[src/rtl/seg_stream_decoder_if.sv]
// Display-bus bundle between the 7-segment stream source and the decoder.
// The source (master) drives the segment byte and observes the decoded
// results; the decoder (slave) samples the byte and drives everything else.
// dbg_state mirrors the frame FSM state: 0=HUNT, 1=C1, 2=C2, 3=C3, 4=C4.
// The bus has no backpressure. char_valid, frame_valid and error are
// single-cycle pulses; the other outputs hold their last value.
interface seg_stream_decoder_if;
  logic [7:0]  seg_in;
  logic        char_valid;
  logic [3:0]  char_code;
  logic        frame_valid;
  logic        frame_is_over;
  logic [15:0] score_bcd;
  logic        error;
  logic [2:0]  dbg_state;

  modport master (
    output seg_in,
    input  char_valid, char_code, frame_valid, frame_is_over, score_bcd,
           error, dbg_state
  );

  modport slave (
    input  seg_in,
    output char_valid, char_code, frame_valid, frame_is_over, score_bcd,
           error, dbg_state
  );
endinterface

[src/rtl/seg_stream_decoder.sv]
// Receive-side decoder for a 7-segment character stream (.GFEDCBA).
// Pipeline: input sample register -> run tracker / character accept ->
// frame FSM. Characters are accepted once a pattern has been stable for
// STABLE_CYCLES samples and again every SLOT_CYCLES samples after that.
// Accepted characters are assembled into blank-delimited 4-character
// frames that decode to a BCD score or to the word OVER.
module seg_stream_decoder #(
  parameter int STABLE_CYCLES = 8,
  parameter int SLOT_CYCLES   = 10000000,
  parameter int CNT_W         = 24
) (
  input  logic                clk,
  input  logic                rst,
  seg_stream_decoder_if.slave bus
);

  typedef enum logic [2:0] {
    HUNT = 3'd0,
    C1   = 3'd1,
    C2   = 3'd2,
    C3   = 3'd3,
    C4   = 3'd4
  } state_t;

  localparam logic [3:0] CODE_BLANK   = 4'hA;
  localparam logic [3:0] CODE_DASH    = 4'hE;
  localparam logic [3:0] CODE_INVALID = 4'hF;

  localparam logic [CNT_W-1:0] STABLE_C = CNT_W'(STABLE_CYCLES);
  localparam logic [CNT_W-1:0] SLOT_C   = CNT_W'(SLOT_CYCLES);
  localparam logic [CNT_W-1:0] CNT_ONE  = CNT_W'(1);
  localparam logic [CNT_W-1:0] CNT_MAX  = {CNT_W{1'b1}};

  function automatic logic [3:0] decode_seg(input logic [7:0] pat);
    logic [3:0] code;
    case (pat)
      8'h3F:   code = 4'h0;
      8'h06:   code = 4'h1;
      8'h5B:   code = 4'h2;
      8'h4F:   code = 4'h3;
      8'h66:   code = 4'h4;
      8'h6D:   code = 4'h5;
      8'h7D:   code = 4'h6;
      8'h07:   code = 4'h7;
      8'h7F:   code = 4'h8;
      8'h6F:   code = 4'h9;
      8'h00:   code = 4'hA;
      8'h3E:   code = 4'hB;
      8'h79:   code = 4'hC;
      8'h50:   code = 4'hD;
      8'h40:   code = 4'hE;
      default: code = 4'hF;
    endcase
    return code;
  endfunction

  // Sample stage and run tracker state
  logic [7:0]       samp_q;
  logic             samp_vld_q;
  logic [7:0]       prev_q;
  logic             prev_vld_q;
  logic [CNT_W-1:0] cnt_q;
  logic             slot_phase_q;   // 0: waiting for first accept, 1: repeat slots
  logic             char_valid_q;
  logic [3:0]       char_code_q;

  // Frame FSM state and outputs
  state_t           state_q;
  logic [11:0]      slot_q;         // chars 1..3; char 4 is taken straight from char_code_q
  logic             frame_valid_q;
  logic             frame_is_over_q;
  logic [15:0]      score_q;
  logic             error_q;

  logic             same_d;
  logic [CNT_W-1:0] run_d;
  logic             phase_d;
  logic             accept_d;
  logic [15:0]      frame_d;
  logic             over_d;
  logic             score_ok_d;

  // Run length of the sample being processed and whether it triggers an accept
  always_comb begin
    same_d   = prev_vld_q && (samp_q == prev_q);
    run_d    = CNT_ONE;
    phase_d  = 1'b0;
    if (same_d) begin
      run_d   = (cnt_q == CNT_MAX) ? cnt_q : cnt_q + CNT_ONE;
      phase_d = slot_phase_q;
    end
    accept_d = samp_vld_q &&
               ((!phase_d && run_d == STABLE_C) || (phase_d && run_d == SLOT_C));
  end

  // Sample the bus, track runs of equal samples, register accepted characters
  always_ff @(posedge clk or posedge rst) begin
    if (rst) begin
      samp_q       <= 8'h00;
      samp_vld_q   <= 1'b0;
      prev_q       <= 8'h00;
      prev_vld_q   <= 1'b0;
      cnt_q        <= '0;
      slot_phase_q <= 1'b0;
      char_valid_q <= 1'b0;
      char_code_q  <= 4'h0;
    end else begin
      samp_q       <= bus.seg_in;
      samp_vld_q   <= 1'b1;
      char_valid_q <= accept_d;
      if (samp_vld_q) begin
        prev_q     <= samp_q;
        prev_vld_q <= 1'b1;
        if (accept_d) begin
          // restart counting toward the next repeat slot
          cnt_q        <= '0;
          slot_phase_q <= 1'b1;
          char_code_q  <= decode_seg(samp_q);
        end else begin
          cnt_q        <= run_d;
          slot_phase_q <= phase_d;
        end
      end
    end
  end

  // Classify the completed frame as chars 1..3 plus the char being accepted
  always_comb begin
    frame_d    = {slot_q, char_code_q};
    over_d     = (frame_d == 16'h0BCD);
    score_ok_d = (frame_d[15:12] <= 4'd9) && (frame_d[11:8] <= 4'd9) &&
                 (frame_d[7:4] <= 4'd9)   && (frame_d[3:0] <= 4'd9);
  end

  // Frame FSM: reassemble blank-delimited 4-character frames
  always_ff @(posedge clk or posedge rst) begin
    if (rst) begin
      state_q         <= HUNT;
      slot_q          <= '0;
      frame_valid_q   <= 1'b0;
      frame_is_over_q <= 1'b0;
      score_q         <= '0;
      error_q         <= 1'b0;
    end else begin
      frame_valid_q <= 1'b0;
      error_q       <= 1'b0;
      if (char_valid_q) begin
        if (state_q == HUNT) begin
          if (char_code_q == CODE_BLANK) begin
            state_q <= C1;
          end else if (char_code_q == CODE_INVALID) begin
            error_q <= 1'b1;
          end
        end else if (char_code_q == CODE_BLANK) begin
          // a blank after C1 means the previous frame was cut short
          if (state_q != C1) begin
            error_q <= 1'b1;
          end
          state_q <= C1;
        end else if (char_code_q == CODE_DASH || char_code_q == CODE_INVALID) begin
          error_q <= 1'b1;
          state_q <= HUNT;
        end else begin
          case (state_q)
            C1: begin
              slot_q[11:8] <= char_code_q;
              state_q      <= C2;
            end
            C2: begin
              slot_q[7:4] <= char_code_q;
              state_q     <= C3;
            end
            C3: begin
              slot_q[3:0] <= char_code_q;
              state_q     <= C4;
            end
            default: begin
              state_q <= HUNT;
              if (over_d) begin
                frame_valid_q   <= 1'b1;
                frame_is_over_q <= 1'b1;
              end else if (score_ok_d) begin
                frame_valid_q   <= 1'b1;
                frame_is_over_q <= 1'b0;
                score_q         <= frame_d;
              end else begin
                error_q <= 1'b1;
              end
            end
          endcase
        end
      end
    end
  end

  assign bus.char_valid    = char_valid_q;
  assign bus.char_code     = char_code_q;
  assign bus.frame_valid   = frame_valid_q;
  assign bus.frame_is_over = frame_is_over_q;
  assign bus.score_bcd     = score_q;
  assign bus.error         = error_q;
  assign bus.dbg_state     = state_q;

endmodule

[src/flat_wrapper.sv]
// flat-port wrapper written by rule: the top's interface ports become plain ports
module seg_stream_decoder_flat 
#(
  parameter int STABLE_CYCLES = 8,
  parameter int SLOT_CYCLES   = 10000000,
  parameter int CNT_W         = 24
)
  (clk, rst, bus_seg_in, bus_char_valid, bus_char_code, bus_frame_valid, bus_frame_is_over, bus_score_bcd, bus_error, bus_dbg_state);
  seg_stream_decoder_if bus_i ();
  input  logic clk;
  input  logic rst;
  input wire logic [$bits(bus_i.seg_in)-1:0] bus_seg_in;
  output wire logic [$bits(bus_i.char_valid)-1:0] bus_char_valid;
  output wire logic [$bits(bus_i.char_code)-1:0] bus_char_code;
  output wire logic [$bits(bus_i.frame_valid)-1:0] bus_frame_valid;
  output wire logic [$bits(bus_i.frame_is_over)-1:0] bus_frame_is_over;
  output wire logic [$bits(bus_i.score_bcd)-1:0] bus_score_bcd;
  output wire logic [$bits(bus_i.error)-1:0] bus_error;
  output wire logic [$bits(bus_i.dbg_state)-1:0] bus_dbg_state;
  assign bus_i.seg_in = bus_seg_in;
  assign bus_char_valid = bus_i.char_valid;
  assign bus_char_code = bus_i.char_code;
  assign bus_frame_valid = bus_i.frame_valid;
  assign bus_frame_is_over = bus_i.frame_is_over;
  assign bus_score_bcd = bus_i.score_bcd;
  assign bus_error = bus_i.error;
  assign bus_dbg_state = bus_i.dbg_state;
  seg_stream_decoder #(.STABLE_CYCLES(STABLE_CYCLES), .SLOT_CYCLES(SLOT_CYCLES), .CNT_W(CNT_W)) u_core (.clk(clk), .rst(rst), .bus(bus_i));
endmodule
[config.mk]
export PLATFORM = ihp-sg13g2
export DESIGN_NAME = seg_stream_decoder_flat
export DESIGN_NICKNAME = d
export VERILOG_FILES = /design/src/rtl/seg_stream_decoder_if.sv /design/src/rtl/seg_stream_decoder.sv /design/src/flat_wrapper.sv
export SDC_FILE = /design/constraint.sdc
export NUM_CORES = 1
export LEC_CHECK = 0
export BUFFER_PORTS_ARGS = -buffer_cell sg13g2_buf_2
export CAP_MARGIN = 20
export CORE_MARGIN = 35
export CORE_UTILIZATION = 60
export CTS_CLUSTER_DIAMETER = 100
export DETAILED_ROUTE_END_ITERATION = 7
export GPL_TIMING_DRIVEN = 0
export PLACE_DENSITY = 0.93
export SLEW_MARGIN = 25
export SYNTH_ARGS = -nofsm -noshare
export SYNTH_HDL_FRONTEND = slang
export SYNTH_SLANG_ARGS = --single-unit
[constraint.sdc]
create_clock -name clk -period 2.8 [get_ports clk]
set_input_delay 0.84 -clock clk [delete_from_list [all_inputs] [get_ports clk]]
set_output_delay 0.84 -clock clk [all_outputs]
set_load 0.01 [all_outputs]
[ihp-sg13g2_excerpts/config.mk]
# Some lines of ihp-sg13g2/config.mk
# The design's config.mk overrides what is set with ?=.
export DONT_USE_CELLS += \
sg13g2_lgcp_1 \
sg13g2_sighold \
sg13g2_slgcp_1 \
sg13g2_dfrbp_2
export MIN_ROUTING_LAYER    ?= Metal2
export MAX_ROUTING_LAYER    ?= Metal5
[ihp-sg13g2_excerpts/tech.lef]
# Some lines of ihp-sg13g2/lef/sg13g2_tech.lef
LAYER Metal1
  TYPE ROUTING ;
  DIRECTION HORIZONTAL ;
  PITCH 0.42 ;
  WIDTH 0.16 ;
END Metal1
LAYER Metal2
  TYPE ROUTING ;
  DIRECTION VERTICAL ;
  PITCH 0.48 ;
  WIDTH 0.20 ;
END Metal2
LAYER Metal3
  TYPE ROUTING ;
  DIRECTION HORIZONTAL ;
  PITCH 0.42 ;
  WIDTH 0.20 ;
END Metal3
LAYER Metal4
  TYPE ROUTING ;
  DIRECTION VERTICAL ;
  PITCH 0.48 ;
  WIDTH 0.20 ;
END Metal4
LAYER Metal5
  TYPE ROUTING ;
  DIRECTION HORIZONTAL ;
  PITCH 0.42 ;
  WIDTH 0.20 ;
END Metal5
# Some lines of ihp-sg13g2/lef/sg13g2_stdcell.lef
SITE CoreSite
  CLASS CORE ;
  SIZE 0.48 BY 3.78 ;
END CoreSite
[ihp-sg13g2_excerpts/setRC.tcl]
# Some lines of ihp-sg13g2/setRC.tcl
# Resistance in kohm and capacitance in pF, per um of wire. Final timing uses extracted values instead.
set_layer_rc -layer Metal2 -resistance 2.53519E-03 -capacitance 1.69121E-04
set_layer_rc -layer Metal3 -resistance 1.54329E-03 -capacitance 1.82832E-04
set_layer_rc -layer Metal4 -resistance 6.31424E-04 -capacitance 1.66454E-04
set_layer_rc -layer Metal5 -resistance 6.84051E-04 -capacitance 8.57431E-05
set_wire_rc -signal -resistance 2.07259E-03 -capacitance 1.73072E-04
set_wire_rc -clock -resistance 2.48603E-03 -capacitance 1.44812E-04
[ihp-sg13g2_excerpts/cells.lib]
/* An excerpt, not the whole library; the values are those that the flow read. Cells: for some kinds
   of gate, the type with the most total area after synthesis (run 1). It also covers part of the
   worst setup path after synthesis (run 1). Some of that path's arcs have their delay table, in
   full. Everything else is left out. */
/* ihp-sg13g2/lib/sg13g2_stdcell_typ_1p20V_25C.lib */
library (sg13g2_stdcell_typ_1p20V_25C) {
  delay_model : table_lookup;
  capacitive_load_unit (1,pf);
  leakage_power_unit : "1pW";
  time_unit : "1ns";
  voltage_unit : "1V";
  input_threshold_pct_fall : 50;
  input_threshold_pct_rise : 50;
  nom_temperature : 25;
  nom_voltage : 1.2;
  output_threshold_pct_fall : 50;
  output_threshold_pct_rise : 50;
  slew_lower_threshold_pct_fall : 20;
  slew_lower_threshold_pct_rise : 20;
  slew_upper_threshold_pct_fall : 80;
  slew_upper_threshold_pct_rise : 80;
  operating_conditions (sg13g2_stdcell_typ_1p20V_25C) {
    process : 1;
    temperature : 25;
    voltage : 1.2;
  }
  lu_table_template (TIMING_DELAY_7x7ds1) {
    variable_1 : input_net_transition;
    variable_2 : total_output_net_capacitance;
  }
  cell (sg13g2_dfrbpq_1) {
    area : 48.9888;
    cell_leakage_power : 510.516;
    pin (Q) {
      direction : "output";
      function : "IQ";
      max_capacitance : 0.3;
      timing () {
        related_pin : "CLK";
        timing_sense : non_unate;
        timing_type : rising_edge;
        cell_rise (TIMING_DELAY_7x7ds1) {
          index_1 ("0.0186, 0.0966, 0.174, 0.3294, 0.6408, 1.263, 2.5074");
          index_2 ("0.001, 0.0234, 0.039, 0.0648, 0.108, 0.18, 0.3");
          values ( \
            "0.156312, 0.221556, 0.264872, 0.336742, 0.456284, 0.655461, 0.98727", \
            "0.193883, 0.259702, 0.303134, 0.374646, 0.494267, 0.693571, 1.02603", \
            "0.219552, 0.28525, 0.328671, 0.400172, 0.519756, 0.718981, 1.05283", \
            "0.258003, 0.323679, 0.367198, 0.438686, 0.558207, 0.75734, 1.0894", \
            "0.313349, 0.378983, 0.422406, 0.494019, 0.613563, 0.812697, 1.14462", \
            "0.389671, 0.455303, 0.498808, 0.570266, 0.689911, 0.889149, 1.22102", \
            "0.492522, 0.55849, 0.601935, 0.673454, 0.793027, 0.992345, 1.32417" \
          );
        }
      }
    }
    pin (CLK) {
      direction : "input";
      capacitance : 0.00276968;
    }
    pin (D) {
      direction : "input";
      capacitance : 0.00141962;
    }
    pin (RESET_B) {
      direction : "input";
      capacitance : 0.00508666;
    }
    ff (IQ,IQN) {
      clear : "RESET_B'";
      clocked_on : "CLK";
      next_state : "D";
    }
  }
  cell (sg13g2_mux2_1) {
    area : 18.144;
    cell_leakage_power : 246.339;
    pin (X) {
      direction : "output";
      function : "(!S*A0)+(S*A1)";
      max_capacitance : 0.3;
    }
    pin (A0) {
      direction : "input";
      capacitance : 0.00278055;
    }
    pin (A1) {
      direction : "input";
      capacitance : 0.00288461;
    }
    pin (S) {
      direction : "input";
      capacitance : 0.00505031;
    }
  }
  cell (sg13g2_nand2_1) {
    area : 7.2576;
    cell_leakage_power : 81.2456;
    pin (Y) {
      direction : "output";
      function : "!(A*B)";
      max_capacitance : 0.3;
    }
    pin (A) {
      direction : "input";
      capacitance : 0.00288593;
    }
    pin (B) {
      direction : "input";
      capacitance : 0.00297812;
    }
  }
  cell (sg13g2_o21ai_1) {
    area : 9.072;
    cell_leakage_power : 126.64;
    pin (Y) {
      direction : "output";
      function : "!((A1+A2)*B1)";
      max_capacitance : 0.3;
      timing () {
        related_pin : "A2";
        timing_sense : negative_unate;
        timing_type : combinational;
        cell_rise (TIMING_DELAY_7x7ds1) {
          index_1 ("0.0186, 0.0966, 0.174, 0.3294, 0.6408, 1.263, 2.5074");
          index_2 ("0.001, 0.0234, 0.039, 0.0648, 0.108, 0.18, 0.3");
          values ( \
            "0.0584838, 0.216364, 0.323736, 0.501108, 0.797254, 1.29094, 2.11355", \
            "0.0878974, 0.251992, 0.359716, 0.537206, 0.834034, 1.32767, 2.1505", \
            "0.108542, 0.286795, 0.394957, 0.572486, 0.869307, 1.3633, 2.186", \
            "0.138326, 0.351492, 0.466028, 0.646014, 0.942668, 1.43697, 2.25916", \
            "0.182284, 0.454787, 0.590403, 0.787454, 1.09313, 1.58775, 2.4096", \
            "0.246029, 0.602823, 0.773941, 1.01491, 1.36082, 1.8818, 2.7062", \
            "0.341258, 0.812032, 1.03885, 1.34698, 1.78162, 2.39048, 3.28783" \
          );
        }
      }
    }
    pin (A1) {
      direction : "input";
      capacitance : 0.00337155;
    }
    pin (A2) {
      direction : "input";
      capacitance : 0.0033406;
    }
    pin (B1) {
      direction : "input";
      capacitance : 0.00320963;
    }
  }
}
Cells and area after synthesis (run 1), for the excerpt's cell types
Instances and area: dfrbpq_1 (number 82, total area 4017.1 sq um); mux2_1 (number 46, total area 834.6 sq um); nand2_1 (number 43, total area 312.1 sq um); o21ai_1 (number 34, total area 308.4 sq um); other types (29) (number 291, total area 2857.3 sq um); total (number 496, total area 8329.5 sq um).

Cell delays on the worst setup path before layout (run 1)
OpenSTA, ideal clock, no wires.

Kind: register to register. Clock arrival at the launching flip-flop: 0.0000 ns.

Arc by arc: dfrbpq_1 (arc CLK to Q, edge in and out rise to rise, input transition 0.0000 ns, fanout 1, load 0.0087 pF, cell delay 0.1698 ns, arrival at the output 0.1698 ns); buf_8 (arc A to X, edge in and out rise to rise, input transition 0.0467 ns, fanout 7, load 0.0210 pF, cell delay 0.0774 ns, arrival at the output 0.2472 ns); nand4_1 (arc B to Y, edge in and out rise to fall, input transition 0.0253 ns, fanout 1, load 0.0036 pF, cell delay 0.0937 ns, arrival at the output 0.3409 ns); buf_4 (arc A to X, edge in and out fall to fall, input transition 0.0806 ns, fanout 9, load 0.0342 pF, cell delay 0.1155 ns, arrival at the output 0.4564 ns); or3_1 (arc B to X, edge in and out fall to fall, input transition 0.0422 ns, fanout 4, load 0.0122 pF, cell delay 0.1741 ns, arrival at the output 0.6305 ns); nor4_1 (arc B to Y, edge in and out fall to rise, input transition 0.0622 ns, fanout 3, load 0.0110 pF, cell delay 0.2449 ns, arrival at the output 0.8755 ns); mux2_1 (arc S to X, edge in and out rise to fall, input transition 0.2464 ns, fanout 1, load 0.0032 pF, cell delay 0.2138 ns, arrival at the output 1.0893 ns); o21ai_1 (arc A2 to Y, edge in and out fall to rise, input transition 0.0364 ns, fanout 1, load 0.0031 pF, cell delay 0.0801 ns, arrival at the output 1.1694 ns); nand3_1 (arc C to Y, edge in and out rise to fall, input transition 0.0699 ns, fanout 1, load 0.0055 pF, cell delay 0.1020 ns, arrival at the output 1.2714 ns); a21oi_2 (arc B1 to Y, edge in and out fall to rise, input transition 0.0799 ns, fanout 6, load 0.0241 pF, cell delay 0.1332 ns, arrival at the output 1.4046 ns); mux2_1 (arc S to X, edge in and out rise to fall, input transition 0.1302 ns, fanout 1, load 0.0014 pF, cell delay 0.1825 ns, arrival at the output 1.5871 ns).

Data arrival time: 1.5871 ns. Required time: 2.6778 ns. Path slack: 1.0906 ns.

==> impl_metrics.toml, run 1 <==
[sta]
rsz0062_at_grt = "no"
min_period_ps = 2351
worst_slew_pin_slew_ps = 393.9
maxSlewViolCount = 0
setup_violations = 0
drv_fanout = 1
hold_violations = 0
fmax_mhz = 425.4
slew-limit-headroom_pct = 84.29
final.setup.worst_slack_ps = 449.0
period_share_pct = 83.96
clock_skew_ps = 6.208

[yosys]
seq_area_frac_synth_pct = 48.23
ys_ff_latch = 82
synth.distinct_cells = 33
yosysWarnings = 1
syn_area_per_cell_um2 = 16.79
synth_fp_nets = 506
synth_ff_type = "dfrbpq_1"
yosys.area.top_type = "dfrbpq_1"
synthTopCellsByCount = "82 x dfrbpq_1, 46 x mux2_1, 43 x nand2_1"
synth.most_common_cell = "dfrbpq_1"
syn_inst = 496
synth_area_mm2 = 0.008330
synth_top_area_share_pct = 48.23
synth_area_leaders = "dfrbpq_1 48%, mux2_1 10%, nand2_1 3.7%, o21ai_1 3.7%, a21oi_1 3.2%"

[floorplan]
fp.dieArea_mm2 = 0.03528
die_width_um = 187.8
die_h_um = 187.8
placementRows = 30
tapCellCount = 0
start_util_pct = 62.46
core-area_mm2 = 0.01334
ios = 37

[cells_and_area]
fillers = 580
layout.nets = 598
design_area_mm2 = 0.009393
multi_input_area_mm2 = 0.003730
drive_gt1_share_pct = 13.50
synthToLayoutAreaGrowth_pct = 12.76
seq_area_mm2 = 0.004017
antennaDiodeCount = 0

[power]
power_mw = 2.469
powerDensity_mw_per_mm2 = 262.9
ir_worst_vdd_v = 0.002573
leakagePower_nw = 308.7

[clock_tree]
clkTransAtPathRegs_ps = 30
clock-sinks = 82
cts-root-buf = "buf_4"
ctsResizeCount = 0
insertion_delay_ps = 330
h-tree-depth = 4
cts_tree = "done"
cts_buffers = 17
clk_path_buf_depth = 2
postCtsSetupBuffers = 0
cts_hold_buf = 0

[routing]
routedLengthmetal2_um = 8927
firstDrtPassIters = 4
drt_iter0_drc = 276
wl_metal3_um = 6750
dr_wl_metal4_um = 1912
drc = 0
num_vias = 4317
viasPerCell = 7.195
ant_nets = 0
wl_um = 17630
wl_per_cell_um = 29.38

[min_path]
min_path_cells = 2
hold_class = "flop to flop"
hold_start = "u_core.bus.score_bcd[11]"
holdPathEnd = "u_core.bus.score_bcd[11]"

[outcome]
violations = "max-fanout violations"
status = "finished, violations left"

[critical_path]
cp_num_buf_inv = 5
cp-start-kind = "flop"
startpoint = "u_core.cnt_q[4]"
crit_fanout = 8
cpMaxStageDelayCell = "nor3_2"
reg2reg_depth = 13
r2r-end = "u_core.cnt_q[3]"
crit_family = "simple AND/OR/NAND/NOR gates"
worstPathArrival_ps = 2550
crit_path_end_kind = "flop"
reg2reg_from = "u_core.cnt_q[4]"
path_class = "flop to flop"
crit_required_ps = 3000
cp_slowest_stage_delay_ps = 290
crit_chain = "buf_8 > nand4_1 > buf_4 > buf_1 > nor4_2 > buf_8 > buf_1 > nand3_1 > mux2_1 > and2_1 > a221oi_1 > nor3_2 > nor2_1"
rrSetupSlack_ps = 450

[grt]
grt_first_pass_wirelength_um = 27730
antenna_found_initial = 0
track_usage_pct = 6.588
grt_max_degree = 17
grt_pass1_vias = 4136
overflow = 0

[placement]
place_ws_ps = 504.6
place_area_mm2 = 0.008925
dpl.hpwl_um = 13170
port_buffers = 36
gp_congestion = 0.4920

[job]
cap_violations = 0
## tightest hold or removal path: stages, from the launching register on
cell      delay, ps
dfrbpq_1        180
nand2_1          40
o21ai_1          40
## cell usage in the layout (no fill, tap or decap), drive strengths merged, types with 14 or more instances in the layout
master	netlist	final
nand2	43	43
nand4	24	24
nand3	28	28
dfrbpq	82	82
nor2	27	27
nor3	27	27
mux2	46	46
nor4	14	14
inv	25	39
a21oi	30	30
buf	46	136
o21ai	34	34
## routing by layer
| layer | global-route usage (%) | share of wire, % | up-vias |
|---|---|---|---|
| Metal3 | 9.117 | 38 | 333 |
| Metal4 | 0.4967 | 11 | 7 |
| Metal2 | 17.70 | 51 | 1980 |
| Metal1 | - | - | 1997 |
| Metal5 | 0 | 0.21 | - |
## cells by family after synthesis
family | after synthesis | share of synthesized area [%]
flip-flops | 82 | 48.23
XOR/XNOR | 12 | 2.091
other | 1 | 0.08713
buffers and inverters | 71 | 6.905
multiplexers | 46 | 10.02
AO/OA/AOI/OAI | 82 | 9.579
AND/OR/NAND/NOR | 202 | 23.09
## where the power goes
part	internal [mW]	switching [mW]
Clock	0.446	0.323
Combinational	0.0352	0.0659
Sequential	1.59	0.00724
Total	2.07	0.396
## worst max path at each step
stage / to / slack [ps] / depth (start not counted)
floorplan: u_core.bus.char_code[0] / 330 / 1
global placement: u_core.samp_q[4] / -170 / 2
CTS: u_core.cnt_q[19] / 480 / 13
detailed placement: u_core.cnt_q[23] / 500 / 13
finish: u_core.cnt_q[3] / 450 / 13
global route: u_core.cnt_q[19] / 300 / 13
## stage by stage
step                setup TNS [ps]  hold WS, ps  utilization, %  std cells
floorplan                        0        271.4               -        496
global placement            -12150        275.1           64.91        532
detailed placement               0        279.3           66.93        569
CTS                              0        301.1           70.44        600
global route                     0        320.4           70.44        600
finish                           0        299.5           70.44        600
## flip-flops by register name, indices dropped and copies added, names as in the netlist, 3 cells and up
| name | cells |
|---|---|
| u_core.bus.char_code | 4 |
| u_core.bus.dbg_state | 3 |
| u_core.bus.score_bcd | 16 |
| u_core.cnt_q | 24 |
| u_core.prev_q | 8 |
| u_core.samp_q | 8 |
| u_core.slot_q | 12 |
## area by class of cell
type / instances / area share (%)
plain buffers: 46 / 4.675
clock buffers: 17 / 4.172
clock inverters: 14 / 0.8113
inverters: 25 / 1.449
multi-input cells: 342 / 39.71
flip-flops and latches: 82 / 42.77
tie cells: 1 / 0.07726
repair buffers: 73 / 6.336
Power figures use the tool's default switching activity.
==> run 2: changes to the inputs <==
- CORE_UTILIZATION: 60 -> 54
- PLACE_DENSITY: 0.93 -> 0.89
- clock period: 2.8 -> 2 ns (I/O delays scaled with it)
==> run 2 against run 1 <==
  * The flow finishes with violations (max-fanout violations, negative setup slack)
  * Clock skew hardly changed
  * Total power is 40% higher
  * Combinational power is 44% higher
  * Hold slack better by 8.3 ps
  * Global-route usage is 0.41 points lower
  * Register-to-register slack worse by 470 ps
  * Count of clock-buffer cells in the layout stayed put
  * Core utilization is 6.1 points lower
==> impl_metrics.toml, run 2 (synthesis gave the netlist of run 1 again) <==
[outcome]
status = "finished, violations left"
violations = "max-fanout violations, negative setup slack"

[routing]
viasPerCell = 7.085
ant_nets = 0
drc = 0
wl_per_cell_um = 29.12
firstDrtPassIters = 5
wl_um = 17910
drt_iter0_drc = 294
num_vias = 4357

[min_path]
hold_class = "flop to flop"
hold_start = "u_core.bus.score_bcd[11]"
holdPathEnd = "u_core.bus.score_bcd[11]"
min_path_cells = 2

[critical_path]
reg2reg_from = "u_core.samp_q[6]"
r2r-end = "u_core.bus.char_code[2]"
path_class = "flop to flop"
worstPathArrival_ps = 2230
cp_num_buf_inv = 2
crit_top_cell = "nand3_1"
rrSetupSlack_ps = -20
startpoint = "u_core.samp_q[6]"
cp-start-kind = "flop"
reg2reg_depth = 10
crit_path_end_kind = "flop"
crit_required_ps = 2210
crit_chain = "buf_1 > buf_2 > xnor2_1 > nand4_1 > nor3_2 > nand3_1 > nor4_1 > nand3_1 > a21oi_2 > mux2_1"
crit_family = "simple AND/OR/NAND/NOR gates"
cp_slowest_stage_delay_ps = 260
crit_fanout = 8
cpMaxStageDelayCell = "nand4_1"

[floorplan]
die_h_um = 194.2
ios = 37
start_util_pct = 55.61
core-area_mm2 = 0.01498
fp.dieArea_mm2 = 0.03771
tapCellCount = 0
placementRows = 32
die_width_um = 194.2

[grt]
grt_first_pass_wirelength_um = 26960
grt_max_degree = 17
grt_pass1_vias = 4030
overflow = 0
track_usage_pct = 6.173
antenna_found_initial = 0

[cells_and_area]
synthToLayoutAreaGrowth_pct = 15.64
antennaDiodeCount = 0
utilization_pct = 64.30
mostFrequentLayoutCell = "dfrbpq_1"
regMostFlops = "u_core.cnt_q"
largest_reg_flops = 24
layout.nets = 613
final_cell_mix = "80 x dfrbpq_1, 71 x buf_1, 50 x buf_2, 44 x mux2_1, 43 x nand2_1"
fillers = 693
layoutNonFillerInstCount = 615
drive_gt1_share_pct = 16.75

[placement]
port_buffers = 36
dp.cells = 570
dpl.hpwl_um = 13020
gp_congestion = 0.4939

[clock_tree]
insertion_delay_ps = 330
clk_path_buf_depth = 2
cts-root-buf = "buf_4"
cts_hold_buf = 0
h-tree-depth = 4
cts_tree = "done"
clkTransAtPathRegs_ps = 40
cts_buffers = 17
clock-sinks = 82

[power]
powerDensity_mw_per_mm2 = 360.1
ir_worst_vdd_v = 0.004859
power_mw = 3.469
leakagePower_nw = 398.5

[sta]
setup_tns_ps = -24.95
setup_violations = 4
drv_fanout = 1
maxSlewViolCount = 0
slew-limit-headroom_pct = 85.36
whs_ps = 307.8
worst_slew_pin_slew_ps = 367.2
min_period_ps = 2018
fmax_mhz = 495.6
hold_violations = 0
rsz0062_at_grt = "yes"
clock_skew_ps = 5.944
final.setup.worst_slack_ps = -17.82
period_share_pct = 100.9

[job]
cap_violations = 0
==> run 2: final cells by class <==
type / count / area (um^2) / area share [%]
Clock buffer: 17 / 391.9 / 4.069
Tie cell: 1 / 7.258 / 0.07534
Multi-Input combinational cell: 342 / 3774 / 39.18
Inverter: 25 / 137.9 / 1.432
Buffer: 45 / 417.3 / 4.332
Clock inverter: 14 / 76.20 / 0.7911
Timing Repair Buffer: 89 / 807.4 / 8.382
Sequential cell: 82 / 4021 / 41.74
==> run 2: metal layers <==
metal,routed length (um),global-route usage (%)
Metal2,9028,16.06
Metal3,6957,8.870
Metal4,1861,0.6001
Metal5,62,0
==> run 2: worst max path at each step <==
stage                              endpoint  slack (ps)  cells after the start
global route        u_core.bus.char_code[2]        -120                     10
floorplan           u_core.bus.char_code[2]         290                     10
finish              u_core.bus.char_code[2]         -20                     10
global placement    u_core.bus.char_code[0]          70                     10
detailed placement         u_core.cnt_q[23]        -300                     13
CTS                 u_core.bus.char_code[2]         0.6                     13
==> run 2: repair_timing <==
item | CTS | global route
setup endpoints to repair | 15 | 13
pin swaps | 7 | 10
resized for setup | 10 | 14
setup buffers | 8 | 8
==> run 2: power by group <==
| part | internal [mW] | switching, mW | total (mW) |
|---|---|---|---|
| combinational | 0.0522 | 0.0931 | 0.145 |
| clock | 0.624 | 0.460 | 1.08 |
| sequential | 2.23 | 0.0102 | 2.24 |
| total | 2.91 | 0.563 | 3.47 |
==> run 2: worst register-to-register path, stage delays in order, from the launching register on <==
cell      delay (ps)
dfrbpq_1         170
buf_1            100
buf_2            150
xnor2_1          120
nand4_1          260
nor3_2           200
nand3_1          120
nor4_1           210
nand3_1          160
a21oi_2          190
mux2_1           210
==> run 2: through the flow <==
step	area (um^2)	worst slack [ps]
floorplan	8332	290.6
global placement	8658	69.01
detailed placement	8934	-299.8
CTS	9533	0.5707
global route	9633	-116.9
finish	9633	-17.82
